$ cat src/rtl/div_16_pkg.sv
// Shared constants for the ALU's sequential 16-bit datapath units (divider and multiplier).
// Also provides the counter-to-phase decode used by the divider control.
package div_16_pkg;

  localparam int WIDTH = 16;
  localparam int CNT_W = 5;

  localparam logic [CNT_W-1:0] CNT_IDLE  = 5'd0;
  localparam logic [CNT_W-1:0] CNT_FIRST = 5'd1;
  localparam logic [CNT_W-1:0] CNT_DONE  = 5'd17;

  localparam logic [WIDTH-1:0] DIV0_QUOTIENT = 16'hFFFF;

  // The shift-add multiplier walks the same 0 / 1..16 / 17 counter sequence.
  localparam logic [CNT_W-1:0] MUL_CNT_IDLE  = 5'd0;
  localparam logic [CNT_W-1:0] MUL_CNT_FIRST = 5'd1;
  localparam logic [CNT_W-1:0] MUL_CNT_DONE  = 5'd17;

  typedef enum logic [1:0] {
    PH_IDLE = 2'd0,
    PH_ITER = 2'd1,
    PH_DONE = 2'd2,
    PH_BAD  = 2'd3
  } div_phase_e;

  function automatic div_phase_e div_phase(input logic [CNT_W-1:0] cnt);
    div_phase_e ph;
    if (cnt == CNT_IDLE) begin
      ph = PH_IDLE;
    end else if (cnt < CNT_DONE) begin
      ph = PH_ITER;
    end else if (cnt == CNT_DONE) begin
      ph = PH_DONE;
    end else begin
      ph = PH_BAD;
    end
    return ph;
  endfunction

endpackage

$ cat src/rtl/div_c_16.sv
// Combinational control for div_16: decodes the iteration counter, start request,
// reset and subtractor borrow into datapath enables.
module div_c_16
  import div_16_pkg::*;
(
  input  logic             reset,
  input  logic [CNT_W-1:0] counter,
  input  logic             divOp,
  input  logic             borrow,
  output logic             wr_rem,
  output logic             sl_shift,
  output logic             ld_operands,
  output logic             wr_counter,
  output logic             rt_counter,
  output logic             rt_rem,
  output logic             ready,
  output logic             q_bit
);

  div_phase_e phase;
  logic       start;

  always_comb begin
    phase = div_phase(counter);
    // A new operation may only begin from IDLE or from a finished result.
    start = reset && divOp && ((phase == PH_IDLE) || (phase == PH_DONE));

    ld_operands = start;
    rt_rem      = !reset || start;
    sl_shift    = reset && (phase == PH_ITER);
    wr_rem      = reset && (phase == PH_ITER);
    wr_counter  = start || (reset && (phase == PH_ITER));
    // Unreachable counter values fall back to IDLE on the next edge.
    rt_counter  = !reset || (phase == PH_BAD);
    ready       = (phase == PH_DONE);
    q_bit       = !borrow;
  end

endmodule

$ cat src/rtl/div_16.sv
// Sequential unsigned restoring divider: one shift-subtract step per clock,
// sequenced by a 0..17 counter (0 idle, 1..16 iterate, 17 done).
module div_16 #(
  parameter int WIDTH = 16,
  parameter int CNT_W = 5
) (
  input  logic             clk,
  input  logic             reset,
  input  logic             divOp,
  input  logic [WIDTH-1:0] dividend,
  input  logic [WIDTH-1:0] divisor,
  output logic [WIDTH-1:0] quotient,
  output logic [WIDTH-1:0] remainder,
  output logic             div_by_zero,
  output logic             ready,
  output logic [CNT_W-1:0] counter
);
  import div_16_pkg::*;

  localparam logic [CNT_W-1:0] CNT_STEP = 1;

  logic [WIDTH:0]   r_q, r_d;
  logic [WIDTH-1:0] q_q, q_d;
  logic [WIDTH-1:0] dvs_q, dvs_d;
  logic             dbz_q, dbz_d;
  logic [CNT_W-1:0] counter_q, counter_d;

  logic [WIDTH:0]   r_shift;
  logic [WIDTH+1:0] diff;
  logic [WIDTH:0]   trial;
  logic             borrow;
  logic             divisor_zero;

  logic wr_rem, sl_shift, ld_operands, wr_counter, rt_counter, rt_rem, q_bit;

  div_c_16 u_ctrl (
    .reset       (reset),
    .counter     (counter_q),
    .divOp       (divOp),
    .borrow      (borrow),
    .wr_rem      (wr_rem),
    .sl_shift    (sl_shift),
    .ld_operands (ld_operands),
    .wr_counter  (wr_counter),
    .rt_counter  (rt_counter),
    .rt_rem      (rt_rem),
    .ready       (ready),
    .q_bit       (q_bit)
  );

  // One extra bit on the subtraction makes the borrow explicit regardless of R's range.
  always_comb begin
    r_shift      = {r_q[WIDTH-1:0], q_q[WIDTH-1]};
    diff         = {1'b0, r_shift} - {2'b00, dvs_q};
    trial        = diff[WIDTH:0];
    borrow       = diff[WIDTH+1];
    divisor_zero = (divisor == '0);
  end

  always_comb begin
    r_d       = r_q;
    q_d       = q_q;
    dvs_d     = dvs_q;
    dbz_d     = dbz_q;
    counter_d = counter_q;

    if (rt_rem) begin
      r_d = '0;
    end

    if (ld_operands) begin
      dvs_d = divisor;
      q_d   = dividend;
      dbz_d = divisor_zero;
      // A zero divisor skips the iterations and reports the saturated result directly.
      if (divisor_zero) begin
        q_d = DIV0_QUOTIENT;
        r_d = {1'b0, dividend};
      end
    end

    if (sl_shift && wr_rem) begin
      r_d = borrow ? r_shift : trial;
      q_d = {q_q[WIDTH-2:0], q_bit};
    end

    if (wr_counter) begin
      if (ld_operands) begin
        counter_d = divisor_zero ? CNT_DONE : CNT_FIRST;
      end else begin
        counter_d = counter_q + CNT_STEP;
      end
    end

    if (rt_counter) begin
      counter_d = CNT_IDLE;
    end
  end

  always_ff @(posedge clk) begin
    if (!reset) begin
      r_q       <= '0;
      q_q       <= '0;
      dvs_q     <= '0;
      dbz_q     <= 1'b0;
      counter_q <= CNT_IDLE;
    end else begin
      r_q       <= r_d;
      q_q       <= q_d;
      dvs_q     <= dvs_d;
      dbz_q     <= dbz_d;
      counter_q <= counter_d;
    end
  end

  always_comb begin
    quotient    = q_q;
    remainder   = r_q[WIDTH-1:0];
    div_by_zero = dbz_q;
    counter     = counter_q;
  end

endmodule

$ cat config.mk
export PLATFORM = asap7
export DESIGN_NAME = div_16
export DESIGN_NICKNAME = d
export VERILOG_FILES = /design/src/rtl/div_16_pkg.sv /design/src/rtl/div_c_16.sv /design/src/rtl/div_16.sv
export SDC_FILE = /design/constraint.sdc
export NUM_CORES = 1
export LEC_CHECK = 0
export BUFFER_PORTS_ARGS = -buffer_cell BUFx2_ASAP7_75t_R
export CORE_ASPECT_RATIO = 0.9
export CORE_MARGIN = 1.5
export CORE_UTILIZATION = 36
export CORNER = BC
export DETAILED_ROUTE_END_ITERATION = 7
export HOLD_SLACK_MARGIN = 10.0
export SYNTH_ARGS = -nofsm -noshare
export SYNTH_HDL_FRONTEND = slang
export SYNTH_SLANG_ARGS = --single-unit
$ cat constraint.sdc
# times in ps, capacitances in fF
create_clock -name clk -period 298 [get_ports clk]
set_clock_uncertainty 15 [all_clocks]
set_input_delay 14.9 -clock clk [delete_from_list [all_inputs] [get_ports clk]]
set_output_delay 14.9 -clock clk [all_outputs]
set_load 10 [all_outputs]
==> impl_results.md, run 1 <==
- Time the worst path needs with I/O delays and setup: 280 ps
- Crit end category: register
- DR iter-0 viols: 119
- Per-cell routed wire length: 2.06 microns
- Drc violations: 0
- Total Nets Final: 689
- Final count of hold timing violations: 0
- Max-slew violations: 0
- Sinks on Clock Net: 54
- Critical Path Start Type: register
- Fraction of synthesized cell area in xor and xnor cells: 7.24%
- Boundary pin count: 74
- Number of global-route vias before repair: 4798
- Pre-Repair DR Iteration Count: 5
- Relative slew slack: 72.6%
- Commonest non-fill, non-tap cells in the layout: 187 x BUFx2, 58 x INVx1, 54 x DFFHQNx1
- Cts hold-fix bufs: 114
- Critical Path RT: 329 ps
- Crit path max fanout: 16
- Diodes inserted: 0
- Grt ovf: 0
- Async SR Flop Fraction: 0%
- PD cells: 35000 mW/mm^2
- Detailed-route via count: 5126
- CTS tree: done
- Chip height: 15.0 microns
- Top cells by area, synth: DFFHQNx1 27%, OA21x2 8.3%, XNOR2x2 6.7%
- Synthesized area per cell: 0.124 sq um
- Setup ws final: 17.6 ps
- Initial core utilization: 37.3%
- Post-synthesis simple-gate area fraction: 25.1%
- Post-route setup TNS: 0 ps
- Remaining antenna violation count: 0
- Seq cells post-synth: 54
- Fill count: 826
- CP arrival: 311 ps
- Max-cap violations: 0
- Main flop type after synthesis: DFFHQNx1
- # setup viols final: 0
- Routability cong.: 0.576
- Status: complete, no violations
- Detailed Place HPWL: 1160 microns
- Yosys top cell area share: 27.4%
- H-tree Lvls: 2
- First-pass GRT wire length: 2390 microns
- Die width: 16.3 microns
- Postcts setup bufs: 0
- Num CTS Buffers: 5
- Longest Clk Path Bufs: 2
- Fmax: 3570 MHz
- Vias per inst: 6.94
- Max VDD drop: 0.00875 V
- Cell area after synthesis: 57.6 sq um
- Compound-Gate Fraction of Synth Area: 32.0%
- Buffers on Ports: 73
- Mapped Cells: 465
- Area growth syn-to-layout: 29.8%
- Share of cells above drive strength 1: 52.4%
- Post-place setup slack: 18.9 ps
- CTS-repair resized insts: 0
- Worst hold slack: 12.2 ps
- Class of the most critical setup path: register to register
- FP Rows: 43
- RSZ-0062 raised after global routing: false
- Tcrit/Tclk final: 94.1%
- Most common cell after layout, fill and taps aside: BUFx2
- Worst-Skew Late Latency: 46 ps
- Largest net degree at the start of global routing: 39
- Least-Margin Pin Slew: 87.8 ps
- CTS root buffer: BUFx4
- Post-Syn Nets: 501
- Total GRT Usage: 7.43%
- Register area share after synthesis: 27.4%
- Largest family of logic cells by synthesized area: compound AO/OA/AOI/OAI gates
- Synth warnings: 1
- LEAKAGE: 48.9 nW
- Worst-path clk slew: 22 ps
- Tightest Hold Check Type: input port to register
- Total core area: 154 sq um
- Die ar.: 245 sq um
- Largest area contributor in the netlist: DFFHQNx1
- Synth unique cells: 38
- Adder-cell share of the synthesized area: 0.583%
- WL final: 1520 microns
[report_power, final]
group	internal, mW	switching, mW
Combinational	0.882	1.00
Sequential	0.414	0.0870
Clock	0.130	0.0947
[worst paths after layout]
path,start,to,slack (ps),cells after the start
worst min register to register,div_by_zero,div_by_zero,31,2
worst max-delay path,dvs_q[11],r_q[3],18,7
worst min-delay path,dividend[10],r_q[10],12,5
worst max register to register,dvs_q[11],r_q[3],18,7
[layer usage]
metal | vias up | track usage [%] | routed length (microns)
M1 | 2048 | - | -
M7 | - | 0 | 0
M5 | 0 | 1.94 | 46
M6 | 0 | 0 | 0
M2 | 2745 | 18.5 | 663
M4 | 55 | 1.95 | 132
M3 | 278 | 13.8 | 680
[critical path, stage by stage (launching register included)]
cell	delay, ps
DFFHQNx1	44
XNOR2x2	39
AND2x4	20
AO32x2	30
AO32x1	30
OR3x2	48
OR3x4	39
AND4x2	14
[final cells by class]
type	count	area, sq um	share of cell area (%)
Timing Repair Buffer	204	15.2	20.3
Tap cell	86	2.51	3.36
Multi-Input combinational cell	330	37.4	50.0
Sequential cell	54	15.7	21.1
Inverter	58	2.54	3.39
Clock buffer	7	1.39	1.85
[cell families (layout without fill, tap and decap cells)]
family	after synthesis	count (layout)
compound gates	152	152
xor+xnor	26	26
fa+ha+maj	2	2
buf+inv	81	269
flops	54	54
simple gates	150	150
[registers in the layout (all words and copies together), names as in the netlist]
name         cells
div_by_zero      1
r_q             16
counter          5
quotient        16
dvs_q           16
[Yosys cell counts, types with 2 or more instances]
cell       n
OR5x1      4
BUFx2     20
AND3x1    17
AND2x2    25
DFFHQNx1  54
XNOR2x2   24
OR3x1     10
OA31x2     3
OA211x2    7
AND4x1    15
OAI21x1    8
INVx1     58
NOR3x1     3
AO22x1    24
AO21x1    29
AO32x1     8
NAND2x1   26
NAND3x1    3
AO221x1   14
OR2x2      3
AO31x2     9
XOR2x2     2
OA21x2    47
OR3x4      3
NOR2x1    20
OR4x1     15
AND4x2     2
BUFx3      2
[per-stage QoR]
stage	cell area [sq um]	cells	total power [mW]	utilization (%)
after detailed placement	65.0	618	2.31	42.2
final	74.7	739	2.61	48.5
after global routing	74.7	739	2.70	48.5
after CTS	74.7	739	2.61	48.5
after floorplan	57.6	465	2.11	-
after global placement	65.0	618	2.30	42.2
(Power assumes the default switching activity.)
==> inputs of run 2 (changes only) <==
- ABC_AREA: unset -> 1
==> impl_results.md, run 2 <==
- Synth unique cells: 33
- Sinks on Clock Net: 54
- Die ar.: 252 sq um
- Grt ovf: 0
- First-pass GRT wire length: 2370 microns
- Num CTS Buffers: 5
- Largest net degree at the start of global routing: 34
- Most frequent CP cell: BUFx2
- R2R cell count: 9
- Worst reg2reg setup slack: 33 ps
- Async SR Flop Fraction: 0%
- Top cells by area, synth: DFFHQNx1 26%, OAI21x1 11%, NAND2x1 9.2%
- Post-Syn Nets: 537
- Switch share: 50.8%
- Routability cong.: 0.532
- DR iter-0 viols: 71
- Critical Path Start Type: register
- Remaining antenna violation count: 0
- Fmax: 3770 MHz
- LEAKAGE: 49.0 nW
- Postcts setup bufs: 0
- FF+latch area: 15.7 sq um
- Min-delay src: divisor[10]
- Least-Margin Pin Slew: 90.4 ps
- Diodes inserted: 0
- P_sw: 1.09 mW
- Number of global-route vias before repair: 4804
- Area growth syn-to-layout: 29.3%
- Final count of hold timing violations: 0
- Reg2reg end: r_q[2]
- Initial core utilization: 37.1%
- Most common cell in the netlist: INVx1
- CP arrival: 289 ps
- CTS-repair resized insts: 0
- Max-cap violations: 0
- PD cells: 27800 mW/mm^2
- Worst-path clk slew: 23 ps
- Max VDD drop: 0.00641 V
- Cts hold-fix bufs: 132
- Tightest Hold Check Type: input port to register
- RSZ-0062 raised after global routing: false
- Detailed-route via count: 5013
- Yosys top cell area share: 26.4%
- Seq cells post-synth: 54
- Post-route setup TNS: 0 ps
- Time the worst path needs with I/O delays and setup: 265 ps
- Cell area after synthesis: 59.7 sq um
- Register area share after synthesis: 26.4%
- CTS tree: done
- FP Rows: 44
- Worst hold endpoint: dvs_q[10]
- Beginning of the worst register-to-register path: counter[0]
- Synth warnings: 1
- Longest Clk Path Bufs: 2
- Crit path largest cell delay: 56 ps
- Die width: 16.6 microns
- H-tree Lvls: 2
- Critical Path RT: 322 ps
- Largest area contributor in the netlist: DFFHQNx1
- Most common cell after layout, fill and taps aside: BUFx2
- Total Nets Final: 740
- # setup viols final: 0
- Total GRT Usage: 7.22%
- Tcrit/Tclk final: 89.0%
- Relative slew slack: 71.8%
- Crit end category: register
- Mapped Cells: 501
- Main flop type after synthesis: DFFHQNx1
- Per-cell routed wire length: 1.87 microns
- Pre-Repair DR Iteration Count: 2
- Total core area: 161 sq um
- Worst-path cell chain: AND2x2 > OA21x2 > AO21x1 > INVx1 > BUFx3 > AOI221x1 > BUFx2 > AOI21x1 > BUFx2
- Fill count: 856
- Area of the multi-input gates: 38.0 sq um
- Share of cells above drive strength 1: 44.7%
- Drc violations: 0
- Status: complete, no violations
- Worst hold path stage count: 6
- WL final: 1480 microns
- Cell-internal power: 1.06 mW
- Buffers on Ports: 73
- Detailed Place HPWL: 1100 microns
- Boundary pin count: 74
- Sequential share of power: 20.7%
- Synthesized area per cell: 0.119 sq um
- Chip height: 15.2 microns
- CP max-delay cell: DFFHQNx1
- Worst-Skew Late Latency: 46 ps
- Clock share of power: 7.9%
- Class of the most critical setup path: register to register
- CTS root buffer: BUFx4
- Vias per inst: 6.32
- Commonest non-fill, non-tap cells in the layout: 209 x BUFx2, 67 x INVx1, 63 x NAND2x1
- Power consumption: 2.14 mW
- Final Util: 47.9%
- Max-slew violations: 0
- Crit path max fanout: 14
- Logic gate share of total power: 71.4%
- Synth top cells by count: 67 x INVx1, 63 x NAND2x1, 55 x OAI21x1, 54 x DFFHQNx1, 47 x NOR2x1
run 2: changes by cell type after synthesis, moves of 15 or more:
cell     previous run  this run
XOR2x2              2        21
NAND2x1            26        63
OAI21x1             8        55
AOI21x1             0        34
OA21x2             47        24
AND4x1             15         0
NOR2x1             20        47
AND2x2             25         7
run 2: critical path, delay by kind of cell, from the launching register on:
kind / cells / cell delay [ps]
DFF: 1 / 56
buffers and inverters: 4 / 96
AOI/OAI and AO/OA: 4 / 61
and+or+nand+nor: 1 / 25
run 2: per-layer routing:
layer | GRT usage (%) | up-vias | wire length (microns)
M1 | - | 2019 | -
M2 | 16.4 | 2655 | 596
M5 | 2.51 | 0 | 63
M6 | 0 | 0 | 0
M3 | 14.3 | 277 | 694
M4 | 1.83 | 62 | 130
M7 | 0 | - | 0
run 2: worst max path at each step:
stage                             from       to  slack [ps]  cells after the start
final                       counter[0]   r_q[2]          33                      9
after global routing        counter[0]   r_q[2]          24                      9
after CTS                   counter[0]   r_q[2]          34                      9
after detailed placement       r_q[11]  r_q[15]          48                     10
after global placement         r_q[11]  r_q[15]          52                     10
after floorplan           quotient[15]  r_q[12]          66                     11
run 2: area by class of cell:
| type | count | area share [%] |
|---|---|---|
| Timing Repair Buffer | 217 | 20.7 |
| Inverter | 83 | 5.06 |
| Sequential cell | 54 | 20.4 |
| Tap cell | 88 | 3.32 |
| Multi-Input combinational cell | 343 | 49.3 |
| Clock buffer | 8 | 1.21 |
run 2: cell families after synthesis:
group / Yosys count / share of synthesized area (%)
XOR/XNOR: 32 / 8.62
flip-flops: 54 / 26.4
AND/OR/NAND/NOR: 147 / 23.3
buffers and inverters: 104 / 9.94
adder cells (fa/ha/maj): 2 / 0.562
AO/OA/AOI/OAI: 162 / 31.2
run 2: power by group through the flow:
stage / combinational [mW] / clock [mW] / sequential [mW]
CTS: 1.53 / 0.170 / 0.444
detailed placement: 1.46 / 0 / 0.456
finish: 1.53 / 0.168 / 0.444
global placement: 1.46 / 0 / 0.455
global route: 1.59 / 0.178 / 0.448
floorplan: 1.33 / 0 / 0.445
run 2: through the flow:
step	instance area [sq um]	instances	setup slack (ps)	hold WS, ps
floorplan	59.7	501	65.9	3.27
global placement	66.4	650	52.3	17.1
detailed placement	66.4	650	47.6	17.2
CTS	77.0	790	34.2	3.83
global route	77.2	793	24.2	13.6
finish	77.2	793	32.8	14.7
==> inputs of run 3 (changes only) <==
- CELL_PAD_IN_SITES_DETAIL_PLACEMENT: unset -> 1
- CELL_PAD_IN_SITES_GLOBAL_PLACEMENT: unset -> 1
- PLACE_DENSITY_LB_ADDON: unset -> 0.1
==> impl_results.md, run 3 (same netlist as run 2, synthesis figures left out) <==
- DR iter-0 viols: 53
- Crit end category: register
- Crit path max fanout: 32
- First-pass GRT wire length: 2620 microns
- Max-slew violations: 0
- Setup ws final: 28.7 ps
- Post-route setup TNS: 0 ps
- Final count of hold timing violations: 0
- Largest net degree at the start of global routing: 34
- Detailed Place HPWL: 1210 microns
- Fill count: 1191
- Most frequent CP cell: OA21x2
- Sinks on Clock Net: 54
- Time the worst path needs with I/O delays and setup: 269 ps
- Postcts setup bufs: 0
- Worst reg2reg setup slack: 29 ps
- Status: complete, no violations
- Worst hold path stage count: 6
- Worst-path clk slew: 25 ps
- Critical Path RT: 324 ps
- Remaining antenna violation count: 0
- Die ar.: 252 sq um
- Share of cells above drive strength 1: 44.6%
- Largest delay share family, worst path: buffers and inverters
- Post-place setup slack: 44.0 ps
- Tcrit/Tclk final: 90.4%
- Boundary pin count: 74
- Crit path largest cell delay: 51 ps
- Total core area: 161 sq um
- Total Nets Final: 739
- CTS-repair resized insts: 0
- Max VDD drop: 0.00779 V
- FP Rows: 44
- WL final: 1650 microns
- Worst hold slack: 12.6 ps
- CP max-delay cell: DFFHQNx1
- Most common cell after layout, fill and taps aside: BUFx2
- Worst-Skew Late Latency: 48 ps
- Diodes inserted: 0
- Area growth syn-to-layout: 29.8%
- Class of the most critical setup path: register to register
- Drc violations: 0
- LEAKAGE: 49.2 nW
- Initial core utilization: 37.1%
- Vias per inst: 6.34
- Relative slew slack: 69.5%
- Buffers on Ports: 73
- Least-Margin Pin Slew: 97.7 ps
- Worst path depth: 9
- Fmax: 3710 MHz
- Chip height: 15.2 microns
- Detailed-route via count: 5023
- Routability cong.: 0.545
- Commonest non-fill, non-tap cells in the layout: 208 x BUFx2, 67 x INVx1, 63 x NAND2x1
- Num CTS Buffers: 5
- Crit path from: counter[1]
- Beginning of the worst register-to-register path: counter[1]
- Worst-path cell chain: AND3x1 > OA21x2 > NAND3x1 > BUFx3 > INVx3 > OA21x2 > BUFx2 > OA21x2 > BUFx2
- Total GRT Usage: 8.02%
- Pre-Repair DR Iteration Count: 3
- Number of global-route vias before repair: 5158
- Grt ovf: 0
- # setup viols final: 0
- Per-cell routed wire length: 2.08 microns
- Tightest Hold Check Type: input port to register
- CTS root buffer: BUFx4
- RSZ-0062 raised after global routing: false
- Min-delay src: divisor[13]
- Longest Clk Path Bufs: 2
- CP arrival: 295 ps
- H-tree Lvls: 2
- Max-cap violations: 0
- PD cells: 28000 mW/mm^2
- R2R cell count: 9
- Critical Path Start Type: register
- CP bufs+invs: 4
- Die width: 16.6 microns
- CTS tree: done
-- run 3: layout make-up --
| class | instances | area [sq um] | area share [%] |
|---|---|---|---|
| clock buffers | 7 | 0.977 | 1.26 |
| clock inverters | 1 | 0.321 | 0.414 |
| inverters | 83 | 3.91 | 5.04 |
| multi-input cells | 343 | 38.0 | 49.1 |
| flip-flops and latches | 54 | 15.7 | 20.3 |
| well taps | 88 | 2.57 | 3.31 |
| repair buffers | 216 | 16.0 | 20.6 |
-- run 3: per-layer routing --
layer | vias to the layer above | GRT usage, % | routed length, microns
M7 | - | 0 | 0
M6 | 0 | 0 | 0
M5 | 0 | 1.70 | 45
M4 | 42 | 2.41 | 97
M3 | 177 | 16.4 | 787
M2 | 2786 | 18.2 | 716
M1 | 2018 | - | -
-- run 3: power by group --
part	internal, mW	switching, mW	total (mW)
Combinational	0.602	0.936	1.54
Sequential	0.380	0.0641	0.445
Clock	0.0895	0.101	0.190
Total	1.07	1.10	2.17
-- run 3: through the flow --
| step | power [mW] | area (sq um) | util, % | instances |
|---|---|---|---|---|
| CTS | 2.18 | 77.3 | 48.0 | 789 |
| detailed placement | 1.93 | 66.4 | 41.2 | 649 |
| finish | 2.17 | 77.5 | 48.1 | 792 |
| global route | 2.26 | 77.5 | 48.1 | 792 |
| floorplan | 1.78 | 59.7 | - | 501 |
| global placement | 1.93 | 66.4 | 41.2 | 649 |
-- run 3: final timing paths --
kind,endpoint
worst max-delay path,quotient[12]
worst min-delay path,dvs_q[13]
worst max register to register,quotient[12]
worst min register to register,div_by_zero
-- run 3: timing repair --
action | 4_1_cts | 5_1_grt
hold buffers | 132 | 3
hold endpoints to repair | 51 | 3
endpoints found under the setup margin | 0 | 0
-- run 3: worst min-delay path: stages --
cell    delay [ps]
BUFx2           11
BUFx2           12
BUFx2           13
BUFx2           12
AO22x1          14
BUFx2           12
